$ cat config.mk
export PLATFORM = asap7
export DESIGN_NAME = sum_accumulator
export DESIGN_NICKNAME = d
export VERILOG_FILES = /design/src/rtl/sum_accumulator_pkg.sv /design/src/rtl/sum_accumulator_sat_add.sv /design/src/rtl/sum_accumulator.sv
export SDC_FILE = /design/constraint.sdc
export NUM_CORES = 1
export LEC_CHECK = 0
export ABC_CLOCK_PERIOD_IN_PS = 440
export BUFFER_PORTS_ARGS = -buffer_cell BUFx4_ASAP7_75t_R
export CAP_MARGIN = 10
export CORE_UTILIZATION = 40
export CORNER = WC
export DETAILED_ROUTE_END_ITERATION = 8
export GPL_TIMING_DRIVEN = 1
export MAX_ROUTING_LAYER = M5
export PLACE_DENSITY = 0.64
export SETUP_SLACK_MARGIN = 40.0
export SYNTH_ARGS = -nofsm -noshare
export SYNTH_HDL_FRONTEND = slang
export SYNTH_SLANG_ARGS = --single-unit
$ cat constraint.sdc
# times in ps, capacitances in fF
create_clock -name clk -period 440 [get_ports clk]
set_clock_uncertainty 5 [all_clocks]
set_input_delay 110 -clock clk [delete_from_list [all_inputs] [get_ports clk]]
set_output_delay 110 -clock clk [all_outputs]
set_load 0.5 [all_outputs]
$ cat src/rtl/sum_accumulator_pkg.sv
// Shared definitions for the adder stage and the block accumulator behind it.
package sum_accumulator_pkg;

  // Block accumulator state: collecting samples, or holding a finished total.
  typedef enum logic {
    ACCUM = 1'b0,
    HOLD  = 1'b1
  } acc_state_e;

  // Default widths, shared with the registered ripple-carry adder stage.
  localparam int IN_W_DEF  = 4;
  localparam int ACC_W_DEF = 6;

  // Largest value representable in an unsigned field of the given width.
  function automatic logic [31:0] sat_max(input int width);
    return (32'd1 << width) - 32'd1;
  endfunction

endpackage

$ cat src/rtl/sum_accumulator_sat_add.sv
// Combinational saturating adder: accumulator plus one (IN_W+1)-bit sample,
// clamped at the accumulator's all-ones value.
module sat_add
  import sum_accumulator_pkg::*;
#(
  parameter int IN_W  = IN_W_DEF,
  parameter int ACC_W = ACC_W_DEF
) (
  input  logic [ACC_W-1:0] acc,
  input  logic [IN_W:0]    sample,
  output logic [ACC_W-1:0] sum,
  output logic             sat
);

  // One guard bit above the accumulator is enough to see any overflow,
  // as long as the sample is no wider than the accumulator.
  localparam int SUM_W = ACC_W + 1;
  localparam logic [SUM_W-1:0] MAX_VAL = SUM_W'(sat_max(ACC_W));

  logic [SUM_W-1:0] raw_s;

  // Widen both operands, add, and clamp if the result exceeds the maximum.
  always_comb begin
    raw_s = SUM_W'(acc) + SUM_W'(sample);
    if (raw_s > MAX_VAL) begin
      sum = MAX_VAL[ACC_W-1:0];
      sat = 1'b1;
    end else begin
      sum = raw_s[ACC_W-1:0];
      sat = 1'b0;
    end
  end

endmodule

$ cat src/rtl/sum_accumulator.sv
// Block accumulator: sums BLOCK_LEN adder results into a saturating total and
// offers the total on a valid/ready handshake, stalling the producer meanwhile.
module sum_accumulator
  import sum_accumulator_pkg::*;
#(
  parameter int IN_W      = IN_W_DEF,
  parameter int ACC_W     = ACC_W_DEF,
  parameter int BLOCK_LEN = 4
) (
  input  logic             clk,
  input  logic             rst,
  input  logic             clr,
  input  logic             in_valid,
  output logic             in_ready,
  input  logic [IN_W-1:0]  sum_in,
  input  logic             cout_in,
  output logic [ACC_W-1:0] acc_out,
  output logic             ovf,
  output logic             out_valid,
  input  logic             out_ready
);

  localparam int CNT_W = $clog2(BLOCK_LEN);
  localparam logic [CNT_W-1:0] LAST_CNT = CNT_W'(BLOCK_LEN - 1);

  acc_state_e       state_r;
  acc_state_e       state_nxt_s;
  logic [ACC_W-1:0] acc_r;
  logic [ACC_W-1:0] sum_s;
  logic [CNT_W-1:0] cnt_r;
  logic             ovf_r;
  logic             sat_s;
  logic             accept_s;
  logic             last_s;

  sat_add #(
    .IN_W  (IN_W),
    .ACC_W (ACC_W)
  ) u_sat_add (
    .acc    (acc_r),
    .sample ({cout_in, sum_in}),
    .sum    (sum_s),
    .sat    (sat_s)
  );

  // in_ready comes from the state register only, so accept has no path from out_ready.
  assign accept_s = in_valid && in_ready;
  assign last_s   = (cnt_r == LAST_CNT);
  assign acc_out  = acc_r;
  assign ovf      = ovf_r;

  // State register; rst and clr both return to collecting.
  always_ff @(posedge clk) begin
    if (rst) begin
      state_r <= ACCUM;
    end else begin
      state_r <= state_nxt_s;
    end
  end

  // Next state: the final sample of a block enters HOLD, a taken total leaves it.
  always_comb begin
    state_nxt_s = state_r;
    if (clr) begin
      state_nxt_s = ACCUM;
    end else begin
      case (state_r)
        ACCUM: begin
          if (accept_s && last_s) begin
            state_nxt_s = HOLD;
          end else begin
            state_nxt_s = ACCUM;
          end
        end
        HOLD: begin
          if (out_ready) begin
            state_nxt_s = ACCUM;
          end else begin
            state_nxt_s = HOLD;
          end
        end
        default: state_nxt_s = ACCUM;
      endcase
    end
  end

  // Handshake outputs decoded purely from the current state.
  always_comb begin
    in_ready  = 1'b1;
    out_valid = 1'b0;
    case (state_r)
      ACCUM: begin
        in_ready  = 1'b1;
        out_valid = 1'b0;
      end
      HOLD: begin
        in_ready  = 1'b0;
        out_valid = 1'b1;
      end
      default: begin
        in_ready  = 1'b1;
        out_valid = 1'b0;
      end
    endcase
  end

  // Datapath: accumulate accepted samples, freeze in HOLD, clear once the total is taken.
  always_ff @(posedge clk) begin
    if (rst || clr) begin
      acc_r <= '0;
      cnt_r <= '0;
      ovf_r <= 1'b0;
    end else if (state_r == HOLD) begin
      if (out_ready) begin
        acc_r <= '0;
        ovf_r <= 1'b0;
      end
    end else if (accept_s) begin
      acc_r <= sum_s;
      ovf_r <= ovf_r | sat_s;
      cnt_r <= last_s ? '0 : cnt_r + CNT_W'(1);
    end
  end

endmodule

# Word level (Yosys, flattened, before mapping)
# Cells that the tools add are included.
# Widths: inputs -> output; s select.
# totals
reg_bits	10
output_inout_bits	9
# op_classes
bitwise_logic	2
add_sub_neg	2
n_eq_ne	2
reduce_logical	7
magnitude_cmp	1
n_mux	14
# op_table
cell	n
$mux 6	4
$add 6x5->7	1
$gt 7x6->1 const B	1
$mux 1	6
$pmux 1 s2	3
$reduce_and 2->1	2
$add 2x1->2 const B	1
$eq 2x2->1 const B	1
$logic_and 1x1->1	2
$mux 2	1
$ne 2x2->1 const B	1
$reduce_bool 2->1	1
$reduce_or 2->1	1
$logic_or 1x1->1	1
$not 1->1	1
$or 1x1->1	1

# Logic depth before layout (Yosys ltp)
# Gate-level depths: netlist (run 1).
# depth
word_depth	6
depth_mapped	7
depth_no_buf	7

# By module
# Synthesis (run 1) repeated with hierarchy kept, for this count alone.
# unflattened
cells_unflattened	107
area_unflattened_um2	12.874
# modules_own_cells
module	area_per_inst_um2	cells_each	n_inst	seq_area_each_um2
sum_accumulator	8.529	67	1	2.916
sat_add	4.345	40	1	0.000

# Worst setup path before layout (run 1)
# OpenSTA, ideal clock, no wires.
# synth_timing
path_kind	reg2reg
start	register acc_r[0] (netlist: acc_out[0])
end	register acc_r[4] (netlist: acc_out[4])
slack_ps	57.8
required_ps	406.2
n_path_buf	0
synth_period_minus_slack_ps	382.2
arrival_ps	348.4
path_stages_with_launch	7
cell_sequence	DFFHQNx1 > INVx1 > NAND2x1 > FAx1 > AND5x1 > OA21x2 > OA31x2
# synth_via
elab_chain_cells	5
# synth_rtl
element	line	rtl
start, declared	sum_accumulator.sv:28	logic [ACC_W-1:0] acc_r;
start signal, assigned	sum_accumulator.sv:119	acc_r <= sum_s;
$add 6x5->7 (*)	sum_accumulator_sat_add.sv:24	raw_s = SUM_W'(acc) + SUM_W'(sample);
$gt 7x6->1	sum_accumulator_sat_add.sv:25	if (raw_s > MAX_VAL) begin
$mux 6 (*)	sum_accumulator_sat_add.sv:25	
$mux 6 (*)	sum_accumulator.sv:118	end else if (accept_s) begin
$mux 6 (*)	sum_accumulator.sv:113	end else if (state_r == HOLD) begin
# Every way passes the cells marked *; elsewhere a longest branch is shown, timed or not. The select of a mux whose other input is x is not followed.
# A chain may end at the register's enable or synchronous reset.

# Worst setup path in the final report (run 1)
# Same ends and word-level chain as after synthesis.

==> impl_results.md, run 1 <==
* Row cnt at 19
* Largest net degree at the start of global routing at 14
* Die Wd at 7.477 µm
* CTS tree: done
* RD Place Congestion at 0.5099
* First drt pass iteration count at 2
* Ratio of cells with drive above 1 in the final layout at 53.85%
* Crit start category: flip-flop
* Worst-case reg-to-reg path depth at 6
* RSZ-0062 raised after global routing: true
* Crit Path Category: reg2reg
* Critical Path Sink Type: flip-flop
* Max cap viols at 0
* Status: complete, no violations
* ANT cells at 0
* Synth Cell Area at 12.00 µm²
* Worst R2R Setup Slack at approximately 52 ps
* Final WL at 229 µm
* Worst setup margin at 52.26 ps
* Most used flip-flop cell after synthesis: DFFHQNx1
* Commonest non-fill, non-tap cell in the layout: BUFx4
* Maximum buffer depth of the clock tree at 2
* Syn nets at 107
* NumNets Final at 130
* Post-CTS Hold Fix Bufs at 0
* Skew-Pair Late Insertion Delay at 56 ps
* Cell count after synthesis at 96
* Total CTS buffers at 3
* I/O Buffers at 18
* Clock Sink Count at 10
* Crit Reg-Reg Endpoint: acc_out[4]$_SDFFE_PP0P_
* Final hold violation count at 0
* Synth area leader: DFFHQNx1
* Detail Placement HPWL at 187.9 µm
* Starting Density at 43.31%
* Syn_area_per_cell at 0.1250 µm²
* Worst Hold End: cnt_r[1]$_SDFFE_PP0P_
* Finish-stage setup viols at 0
* Worst r2r src: acc_out[0]$_SDFFE_PP0P_
* Die height at around 7.5 µm
* Worst slew margin at 59.97%
* Yosys cell types at 32
* I/O pin count at 19
* Footprint of the multi-input gates at 7.917 µm²
* Post-synth ARST share at 0%
* Achievable frequency at about 2600 MHz
* Min Tclk post-route at slightly below 400 ps
* CP max FO at 5
* Hold crit path type: reg2reg
* Vias in the first global route at 922
* Via/cell ratio at 6.142
* Slew Limit Fails at 0
* Core area at ~28 µm²
* Setup tns final at 0 ps
* Seq/Total Area, Yosys at 24.30%
* Dominant cells by area after synthesis: DFFHQNx1 24%, AND2x2 7.3%, OA21x2 6.0%, XNOR2x2 5.3%, OA211x2 4.9%
* Die Footprint at 55.91 µm²
* Initial drt markers at 30
* Clk Tree Root Cell: BUFx2
* Most frequent cells in the layout: 18 x BUFx4, 10 x INVx1, 10 x AND2x2, 10 x DFFHQNx1
* Worst slew pin tran at 128.1 ps
* Worst EP required at 472 ps
* Critical Path AT at 420 ps
* DRC at 0
* Register area at around 3 µm²
* Yosys Warn Count at 1
* Clk slew on worst S/H paths at 26 ps
* Pre-CTS setup slack at 13.29 ps
* Maximum vdd ir drop at 2480 µV
* Routed Antenna Nets at 0
* Leak at 207.2 nW
* Worst Hold Depth at 2
* Register bit total from synthesis at 10
* Share of the synthesized area in the top cell type at 24.30%
* WL/cell at 1.477 µm
* Total track usage at 6.884%
* First-pass GRT wire length at roughly 400 µm
* GR Overflow Total at 0
* Fillers at 161
* Vias at ~950
* Hold path startpoint: cnt_r[1]$_SDFFE_PP0P_
* Synthesis-to-finish area growth at 24.79%
* Pwr Density at 3215 nW/µm²
* Final worst-path cycle share at approximately nine tenths
* H-Tree Depth at 1
-- cells by family (layout without fill, tap and decap cells) --
| kind of cell | Yosys count | after routing | synth area share, % |
|---|---|---|---|
| simple gates | 33 | 33 | 25.52 |
| fa+ha+maj | 3 | 3 | 3.888 |
| compound gates | 29 | 29 | 31.23 |
| buf+inv | 17 | 38 | 9.721 |
| flops | 10 | 10 | 24.30 |
| xor+xnor | 4 | 4 | 5.346 |
-- power breakdown --
part	leakage, nW	switching [W]	internal, W
registers	25.8	0.000000851	0.0000220
clock network	2.83	0.00000626	0.00000544
logic	179	0.00000593	0.00000744
-- worst max-delay path, stage by stage (launching register included) --
cell and delay [ps]:
DFFHQNx1 93, INVx2 27, NAND2x1 21, FAx1 55
AND5x1 77, OA21x2 47, OA31x2 43
-- state kept, by name, indices dropped and copies added (netlist names) --
register	cells
state_r	1
ovf	1
acc_out	6
cnt_r	2
-- synthesized netlist by cell type, types with 2 or more instances --
cell type  instances
AND2x2            10
AND3x1             6
AO211x2            2
AO21x1             4
BUFx2              2
DFFHQNx1          10
INVx1             11
MAJx2              2
NAND2x1            5
NOR2x1             4
OA211x2            5
OA21x2             7
OA31x2             2
OAI21x1            4
OR4x1              2
XNOR2x2            4
-- how the worst max path moves through the flow --
stage                                  from                 endpoint  depth (start not counted)
finish              acc_out[0]$_SDFFE_PP0P_  acc_out[4]$_SDFFE_PP0P_                          6
global route        acc_out[0]$_SDFFE_PP0P_  acc_out[4]$_SDFFE_PP0P_                          6
CTS                 acc_out[0]$_SDFFE_PP0P_  acc_out[4]$_SDFFE_PP0P_                          6
detailed placement                sum_in[1]  acc_out[4]$_SDFFE_PP0P_                          6
global placement                  sum_in[1]  acc_out[4]$_SDFFE_PP0P_                          6
floorplan           acc_out[0]$_SDFFE_PP0P_  acc_out[4]$_SDFFE_PP0P_                          6
-- metrics by stage --
| stage | cell area (µm²) | power, W | hold WS, ps | instances | utilization (%) |
|---|---|---|---|---|---|
| after global placement | 14.52 | 0.00003685 | 91.45 | 149 | 52.42 |
| final | 14.97 | 0.00004814 | 93.14 | 155 | 54.05 |
| after global routing | 14.97 | 0.00004974 | 95.73 | 155 | 54.05 |
| after floorplan | 12.00 | 0.00003346 | 89.35 | 96 | - |
| after detailed placement | 14.52 | 0.00003692 | 93.20 | 149 | 52.42 |
| after CTS | 14.76 | 0.00004822 | 93.52 | 152 | 53.26 |
-- layout make-up --
class	instances	area share [%]
multi-input cells	69	52.87
flip-flops and latches	10	19.47
repair buffers	22	14.22
well taps	38	7.400
inverters	13	4.576
clock buffers	3	1.461
-- repair_timing --
action | in CTS | in global routing
pin swaps | 1 | 5
endpoints found under the setup margin | 1 | 4
gates cloned | 0 | 0
gates resized for setup | 1 | 0
setup buffers | 0 | 3
-- layer usage --
layer  GRT usage (%)  share of wire (%)  vias to the layer above  routed length, µm
M3             10.87                 49                       45                113
M5             1.109                4.4                        0                 10
M4             1.957                4.8                       12                 11
M1                 -                  -                      381                  -
M2             11.64                 41                      514                 94
M6                 -                  0                        0                  0
M7                 -                  0                        -                  0
Note: power is estimated with default switching activity, not from simulation.
==> run 2: changes to the inputs <==
Settings changed: CORE_UTILIZATION 40 to 55, CTS_BUF_LIST set to BUFx4_ASAP7_75t_R BUFx8_ASAP7_75t_R, PLACE_DENSITY 0.64 to 0.82, SLEW_MARGIN set to 15.
==> run 2 against run 1 <==
  * Sequential share of layout area rose by 0.17 points
  * Routed wire length decreased by 2.2%
  * Final area fell by 0.39%
  * Total power grew 24%
  * First-iteration DRC count up 20%
  * Worst hold slack got worse by 5.7 ps
  * Critical endpoint unchanged
  * Largest cell class unchanged
  * Global-route usage rose by 1.8 points
  * Clock power grew 99%
  * Non-clock buffer count fell by 3
  * Cell count fell by 3.9%
==> impl_results.md, run 2 (same netlist as run 1, synthesis figures left out) <==
* Die Wd at 6.670 µm (was 7.477 µm)
* Clock Sink Count at 10 (unchanged)
* CP max FO at 5 (unchanged)
* Max cap viols at 0 (unchanged)
* I/O Buffers at 18 (unchanged)
* Setup tns final at 0 ps (unchanged)
* Crit Reg-Reg Endpoint: acc_out[4]$_SDFFE_PP0P_ (unchanged)
* Ratio of cells with drive above 1 in the final layout at 53.91% (was 53.85%)
* Via/cell ratio at 6.604 (was 6.142)
* Clk Tree Root Cell: BUFx4 (was BUFx2)
* Worst slew pin tran at 129.4 ps (was 128.1 ps)
* Critical Path Sink Type: flip-flop (unchanged)
* Final worst-path cycle share at 87.36% (was 88.12%)
* Synthesis-to-finish area growth at 24.30% (was 24.79%)
* Slew Limit Fails at 0 (unchanged)
* RSZ-0062 raised after global routing: false (was true)
* Total track usage at 8.702% (was 6.884%)
* Core area at 21.32 µm² (was 27.70 µm²)
* Pwr Density at 3994 nW/µm² (was 3215 nW/µm²)
* Maximum vdd ir drop at 1952 µV (was 2480 µV)
* Worst setup margin at 55.60 ps (was 52.26 ps)
* Vias in the first global route at 916 (was 922)
* RD Place Congestion at 0.5132 (was 0.5099)
* Finish-stage setup viols at 0 (unchanged)
* Critical Path AT at 432 ps (was 420 ps)
* Final WL at 224 µm (was 229 µm)
* Worst EP required at 487 ps (was 472 ps)
* NumNets Final at 127 (was 130)
* Crit Path Category: reg2reg (unchanged)
* Crit path launch: acc_out[0]$_SDFFE_PP0P_ (unchanged)
* Fillers at 121 (was 161)
* Hold crit path type: in2reg (was reg2reg)
* Clk slew on worst S/H paths at 24 ps (was 26 ps)
* Commonest non-fill, non-tap cell in the layout: BUFx4 (unchanged)
* Detail Placement HPWL at 176.5 µm (was 187.9 µm)
* Worst Hold Depth at 3 (was 2)
* Starting Density at 56.29% (was 43.31%)
* Largest net degree at the start of global routing at 14 (unchanged)
* Crit path to: acc_out[4]$_SDFFE_PP0P_ (unchanged)
* Vias at 984 (was 952)
* Status: complete, no violations (unchanged)
* Leak at 207.9 nW (was 207.2 nW)
* Worst slew margin at 59.57% (was 59.97%)
* First-pass GRT wire length at 378 µm (was 396 µm)
* Worst R2R Setup Slack at 56 ps (was 52 ps)
* Worst r2r src: acc_out[0]$_SDFFE_PP0P_ (unchanged)
* ANT cells at 0 (unchanged)
* Die height at 6.670 µm (was 7.477 µm)
* Min Tclk post-route at 384.4 ps (was 387.7 ps)
* H-Tree Depth at 1 (unchanged)
* GR Overflow Total at 0 (unchanged)
* I/O pin count at 19 (unchanged)
* Pre-CTS setup slack at 9.985 ps (was 13.29 ps)
* Routed Antenna Nets at 0 (unchanged)
* Max reg flops at 6 (unchanged)
* Worst-case reg-to-reg path depth at 6 (unchanged)
* Initial drt markers at 36 (was 30)
* CTS tree: done (unchanged)
* Maximum buffer depth of the clock tree at 2 (unchanged)
* Die Footprint at 44.49 µm² (was 55.91 µm²)
* Achievable frequency at 2601 MHz (was 2579 MHz)
* Row cnt at 17 (was 19)
* DRC at 0 (unchanged)
* First drt pass iteration count at 2 (unchanged)
* WL/cell at 1.503 µm (was 1.477 µm)
* Skew-Pair Late Insertion Delay at 68 ps (was 56 ps)
* Final hold violation count at 0 (unchanged)
* Crit start category: flip-flop (unchanged)
* Post-CTS Hold Fix Bufs at 0 (unchanged)
* Most frequent cells in the layout: 21 x BUFx4, 10 x INVx1, 10 x AND2x2, 9 x DFFHQNx1, 7 x OA21x2 (was 18 x BUFx4, 10 x INVx1, 10 x AND2x2, 10 x DFFHQNx1)
* Total CTS buffers at 3 (unchanged)
==> run 2: changes by cell type in the layout (fill, tap and decap cells not counted) <==
cell	before	now
BUFx2	7	1
DFFHQNx1	10	9
BUFx8	0	1
DFFHQNx2	0	1
BUFx4	18	21
==> run 2: stage by stage <==
step	hold slack, ps	cells	total power [W]	instance area (µm²)	utilization (%)
4_1_cts	87.52	148	0.00005957	14.83	69.56
2_1_floorplan	89.35	96	0.00003346	12.00	-
3_3_place_gp	91.79	144	0.00003662	14.33	67.24
5_1_grt	86.72	149	0.00006127	14.92	69.97
6_report	87.44	149	0.00005957	14.92	69.97
3_5_place_dp	93.94	144	0.00003676	14.33	67.24
==> run 2: worst min-delay path by stage <==
stage	from	to	slack, ps
2_1_floorplan	cnt_r[1]$_SDFFE_PP0P_	cnt_r[1]$_SDFFE_PP0P_	89
3_3_place_gp	cnt_r[1]$_SDFFE_PP0P_	cnt_r[1]$_SDFFE_PP0P_	92
3_5_place_dp	cnt_r[1]$_SDFFE_PP0P_	cnt_r[1]$_SDFFE_PP0P_	94
4_1_cts	out_ready	state_r$_SDFF_PP0_	88
5_1_grt	out_ready	state_r$_SDFF_PP0_	87
6_report	out_ready	state_r$_SDFF_PP0_	87
==> run 2: repair_timing <==
item	CTS	global route
pin swaps	1	1
hold endpoints to repair	0	0
setup endpoints to repair	1	7
resized for setup	1	1
setup buffers	0	1
==> run 2: per-layer routing <==
layer | routed length [µm] | part of all wire, % | track usage [%]
M4 | 19 | 8.5 | 2.235
M2 | 79 | 35 | 13.54
M3 | 113 | 50 | 13.75
M5 | 12 | 5.4 | 3.085
M7 | 0 | 0 | -
M6 | 0 | 0 | -
==> run 2: cell type report <==
type | instances | area [µm²] | share of cell area (%)
sequential | 10 | 2.931 | 19.65
inverter | 13 | 0.6853 | 4.594
tap | 34 | 0.9914 | 6.647
multi-input combinational | 69 | 7.917 | 53.08
timing repair buffer | 19 | 1.910 | 12.81
clock buffer | 4 | 0.4811 | 3.226
==> run 2: report_power, final <==
| group | switching [W] | total (W) | internal (W) |
|---|---|---|---|
| registers | 0.000000904 | 0.0000230 | 0.0000220 |
| logic | 0.00000583 | 0.0000133 | 0.00000725 |
| clock network | 0.00000784 | 0.0000233 | 0.0000155 |
==> run 2: critical path, stage by stage (launching register included) <==
cell and delay (ps):
DFFHQNx1 88, INVx2 27, NAND2x1 21, FAx1 57, AND5x1 78, OA21x2 47, OA31x2 45
==> run 3: changes to the inputs <==
Settings changed: ABC_AREA set to 1, ABC_CLOCK_PERIOD_IN_PS 440 to 450, PLACE_DENSITY 0.82 to 0.83.
Clock period 440 ps to 450 ps, I/O delays scaled along.
==> run 3 against run 2 <==
  * Register-to-register slack improved by 2 ps
  * Setup slack better by 1.6 ps
  * Non-clock buffer count grew 2
  * Total power decreased by 4.5%
  * Highest routed layer unchanged
  * Via count is 19% lower
  * Flip-flop and latch count unchanged
  * Synthesized cell count is 3.1% lower
  * Sequential power is 3% lower
  * Area after synthesis down 10%
  * Die area down 7.0%
==> impl_results.md, run 3 <==
* Status: complete, no violations (unchanged)
* Commonest non-fill, non-tap cell in the layout: BUFx4 (unchanged)
* Hold crit path type: in2reg (unchanged)
* Vias at 801 (was 984)
* Syn nets at 104 (was 107)
* Core area at 18.90 µm² (was 21.32 µm²)
* I/O Buffers at 18 (unchanged)
* Vias in the first global route at 787 (was 916)
* Skew-Pair Late Insertion Delay at 69 ps (was 68 ps)
* Achievable frequency at 2546 MHz (was 2601 MHz)
* M4 wire length at 13 µm (was 19 µm)
* Crit-path cells: NOR2x1 > INVx2 > FAx1 > INVx1 > AOI21x1 > OAI21x1 > NAND2x2 > NAND2x2 > AOI21x1 (was INVx2 > NAND2x1 > FAx1 > AND5x1 > OA21x2 > OA31x2)
* Crit start category: flip-flop (unchanged)
* Detail Placement HPWL at 155.9 µm (was 176.5 µm)
* Share of the synthesized area in the top cell type at 26.99% (was 24.30%)
* Final WL at 187 µm (was 224 µm)
* Pwr Density at 3980 nW/µm² (was 3994 nW/µm²)
* Slowest CP cell: DFFHQNx1 (unchanged)
* Most frequent cells in the layout: 21 x BUFx4, 14 x AOI21x1, 13 x INVx1, 10 x DFFHQNx1 (was 21 x BUFx4, 10 x INVx1, 10 x AND2x2, 9 x DFFHQNx1, 7 x OA21x2)
* Max reg flops at 6 (unchanged)
* Maximum buffer depth of the clock tree at 2 (unchanged)
* Die Footprint at 41.37 µm² (was 44.49 µm²)
* Hold WS at 86.10 ps (was 87.44 ps)
* Critical Path Sink Type: flip-flop (unchanged)
* Post-CTS Hold Fix Bufs at 0 (unchanged)
* ANT cells at 0 (unchanged)
* GR Overflow Total at 0 (unchanged)
* Worst R2R Setup Slack at 57 ps (was 56 ps)
* M2 wire length at 71 µm (was 79 µm)
* Critical Path AT at 432 ps (about the same)
* Initial drt markers at 9 (was 36)
* DRC at 0 (unchanged)
* Row cnt at 16 (was 17)
* Synth area leader: DFFHQNx1 (unchanged)
* Register bit total from synthesis at 10 (unchanged)
* Final Util at 75.62% (was 69.97%)
* RSZ-0062 raised after global routing: true (was false)
* RD Place Congestion at 0.5281 (was 0.5132)
* Slew Limit Fails at 0 (unchanged)
* Total track usage at 7.604% (was 8.702%)
* Cell count after synthesis at 93 (was 96)
* Min Tclk post-route at 392.8 ps (was 384.4 ps)
* CP max FO at 4 (was 5)
* Synth Cell Area at 10.80 µm² (was 12.00 µm²)
* Worst slew pin tran at 147.0 ps (was 129.4 ps)
* CTS tree: done (unchanged)
* WL/cell at 1.247 µm (was 1.503 µm)
* Seq/Total Area, Yosys at 26.99% (was 24.30%)
* Yosys Warn Count at 1 (unchanged)
* NumNets Final at 130 (was 127)
* Post-synth ARST share at 0% (unchanged)
* Fin area at 14.29 µm² (was 14.92 µm²)
* Worst slew margin at 54.06% (was 59.57%)
* Leak at 194.5 nW (was 207.9 nW)
* Dominant cells by area after synthesis: DFFHQNx1 27%, AOI21x1 15%, NAND2x1 6.5%, NOR2x1 6.5%, OAI21x1 6.5% (was DFFHQNx1 24%, AND2x2 7.3%, OA21x2 6.0%, XNOR2x2 5.3%, OA211x2 4.9%)
* Starting Density at 57.18% (was 56.29%)
* Routed Antenna Nets at 0 (unchanged)
* Slowest stage delay, CP at 97 ps (was 88 ps)
* Fillers at 107 (was 121)
* Non-filler cells, final at 150 (was 149)
* First drt pass iteration count at 2 (unchanged)
* Finish-stage setup viols at 0 (unchanged)
* Die height at 6.432 µm (was 6.670 µm)
* Worst EP required at 489 ps (was 487 ps)
* Clk slew on worst S/H paths at 25 ps (was 24 ps)
* Clk Tree Root Cell: BUFx4 (unchanged)
* Final hold violation count at 0 (unchanged)
* Yosys cell types at 20 (was 32)
* Via/cell ratio at 5.340 (was 6.604)
* Largest net degree at the start of global routing at 9 (was 14)
* Final worst-path cycle share at 87.29% (was 87.36%)
* Max cap viols at 0 (unchanged)
* Syn_area_per_cell at 0.1162 µm² (was 0.1250 µm²)
* Placed instance area at 13.57 µm² (was 14.33 µm²)
* Maximum vdd ir drop at 1796 µV (was 1952 µV)
* I/O pin count at 19 (unchanged)
* Total CTS buffers at 3 (unchanged)
* Most used flip-flop cell after synthesis: DFFHQNx1 (unchanged)
* Wire length on M3 at 96 µm (was 113 µm)
* Clock Sink Count at 10 (unchanged)
* Die Wd at 6.432 µm (was 6.670 µm)
* Ratio of cells with drive above 1 in the final layout at 41.53% (was 53.91%)
* First-pass GRT wire length at 315 µm (was 378 µm)
* H-Tree Depth at 1 (unchanged)
* Synthesis-to-finish area growth at 32.25% (was 24.30%)
* Post-synth top cells: 14 x AOI21x1, 14 x INVx1, 10 x DFFHQNx1, 8 x NAND2x1, 8 x NOR2x1 (was 11 x INVx1, 10 x AND2x2, 10 x DFFHQNx1, 7 x OA21x2, 6 x AND3x1)
* Setup tns final at 0 ps (unchanged)
* DP Cell Count at 143 (was 144)
* Crit Path Category: reg2reg (unchanged)
-- run 3: changes by cell type after synthesis, moves of 5 or more --
cell / before / now
AND2x2: 10 / 5
AOI21x1: 1 / 14
INVx2: 0 / 5
OA211x2: 5 / 0
OA21x2: 7 / 2
-- run 3: layout make-up --
class	count	area (µm²)	share of cell area, %
flip-flops and latches	10	2.916	20.41
clock buffers	4	0.4811	3.367
well taps	32	0.9331	6.531
repair buffers	21	2.056	14.39
multi-input cells	62	6.809	47.65
inverters	21	1.094	7.653
-- run 3: repair_timing --
item / CTS / global route
resized for setup: 0 / 1
setup buffers: 0 / 3
setup endpoints to repair: 0 / 3
-- run 3: routing by layer --
layer / vias to the layer above / track usage (%) / share of wire (%)
M1: 340 / - / -
M2: 406 / 12.05 / 38
M3: 43 / 12.48 / 51
M4: 12 / 2.424 / 7.0
M5: 0 / 1.242 / 2.7
M6: 0 / - / 0
M7: - / - / 0
-- run 3: where the power goes --
| group | switching (W) | internal [W] | total [W] | leakage [nW] |
|---|---|---|---|---|
| clock network | 0.00000749 | 0.0000151 | 0.0000226 | 8.25 |
| logic | 0.00000640 | 0.00000551 | 0.0000121 | 160 |
| registers | 0.000000670 | 0.0000215 | 0.0000222 | 25.9 |
-- run 3: logic make-up (layout without fill, tap and decap cells) --
group	after synthesis	count (layout)	synth area share (%)
and+or+nand+nor	32	32	29.15
adders and majority gates	1	1	1.889
buffers and inverters	21	46	9.987
DFF	10	10	26.99
AOI/OAI and AO/OA	28	28	30.50
xor gates and xnor gates	1	1	1.484
-- run 3: final timing paths --
| check | start | to | cells after the start |
|---|---|---|---|
| min | clr | cnt_r[1]$_SDFFE_PP0P_ | 3 |
| max reg2reg | acc_out[0]$_SDFFE_PP0P_ | acc_out[1]$_SDFFE_PP0P_ | 9 |
| max | acc_out[0]$_SDFFE_PP0P_ | acc_out[1]$_SDFFE_PP0P_ | 9 |
| min reg2reg | ovf$_SDFFE_PP0P_ | ovf$_SDFFE_PP0P_ | 2 |
-- run 3: worst max-delay path: cells and delay by family (launching register included) --
family	cells	cell delay (ps)
simple gates	3	97
flops	1	97
compound gates	3	84
buf+inv	2	49
fa+ha+maj	1	34
-- run 3: per-stage QoR --
| step | setup slack (ps) | total power [W] |
|---|---|---|
| finish | 57.19 | 0.00005686 |
| global route | 35.24 | 0.00005827 |
| CTS | 53.57 | 0.00005685 |
| detailed placement | 2.263 | 0.00003481 |
| global placement | 7.527 | 0.00003471 |
| floorplan | 55.44 | 0.00003116 |
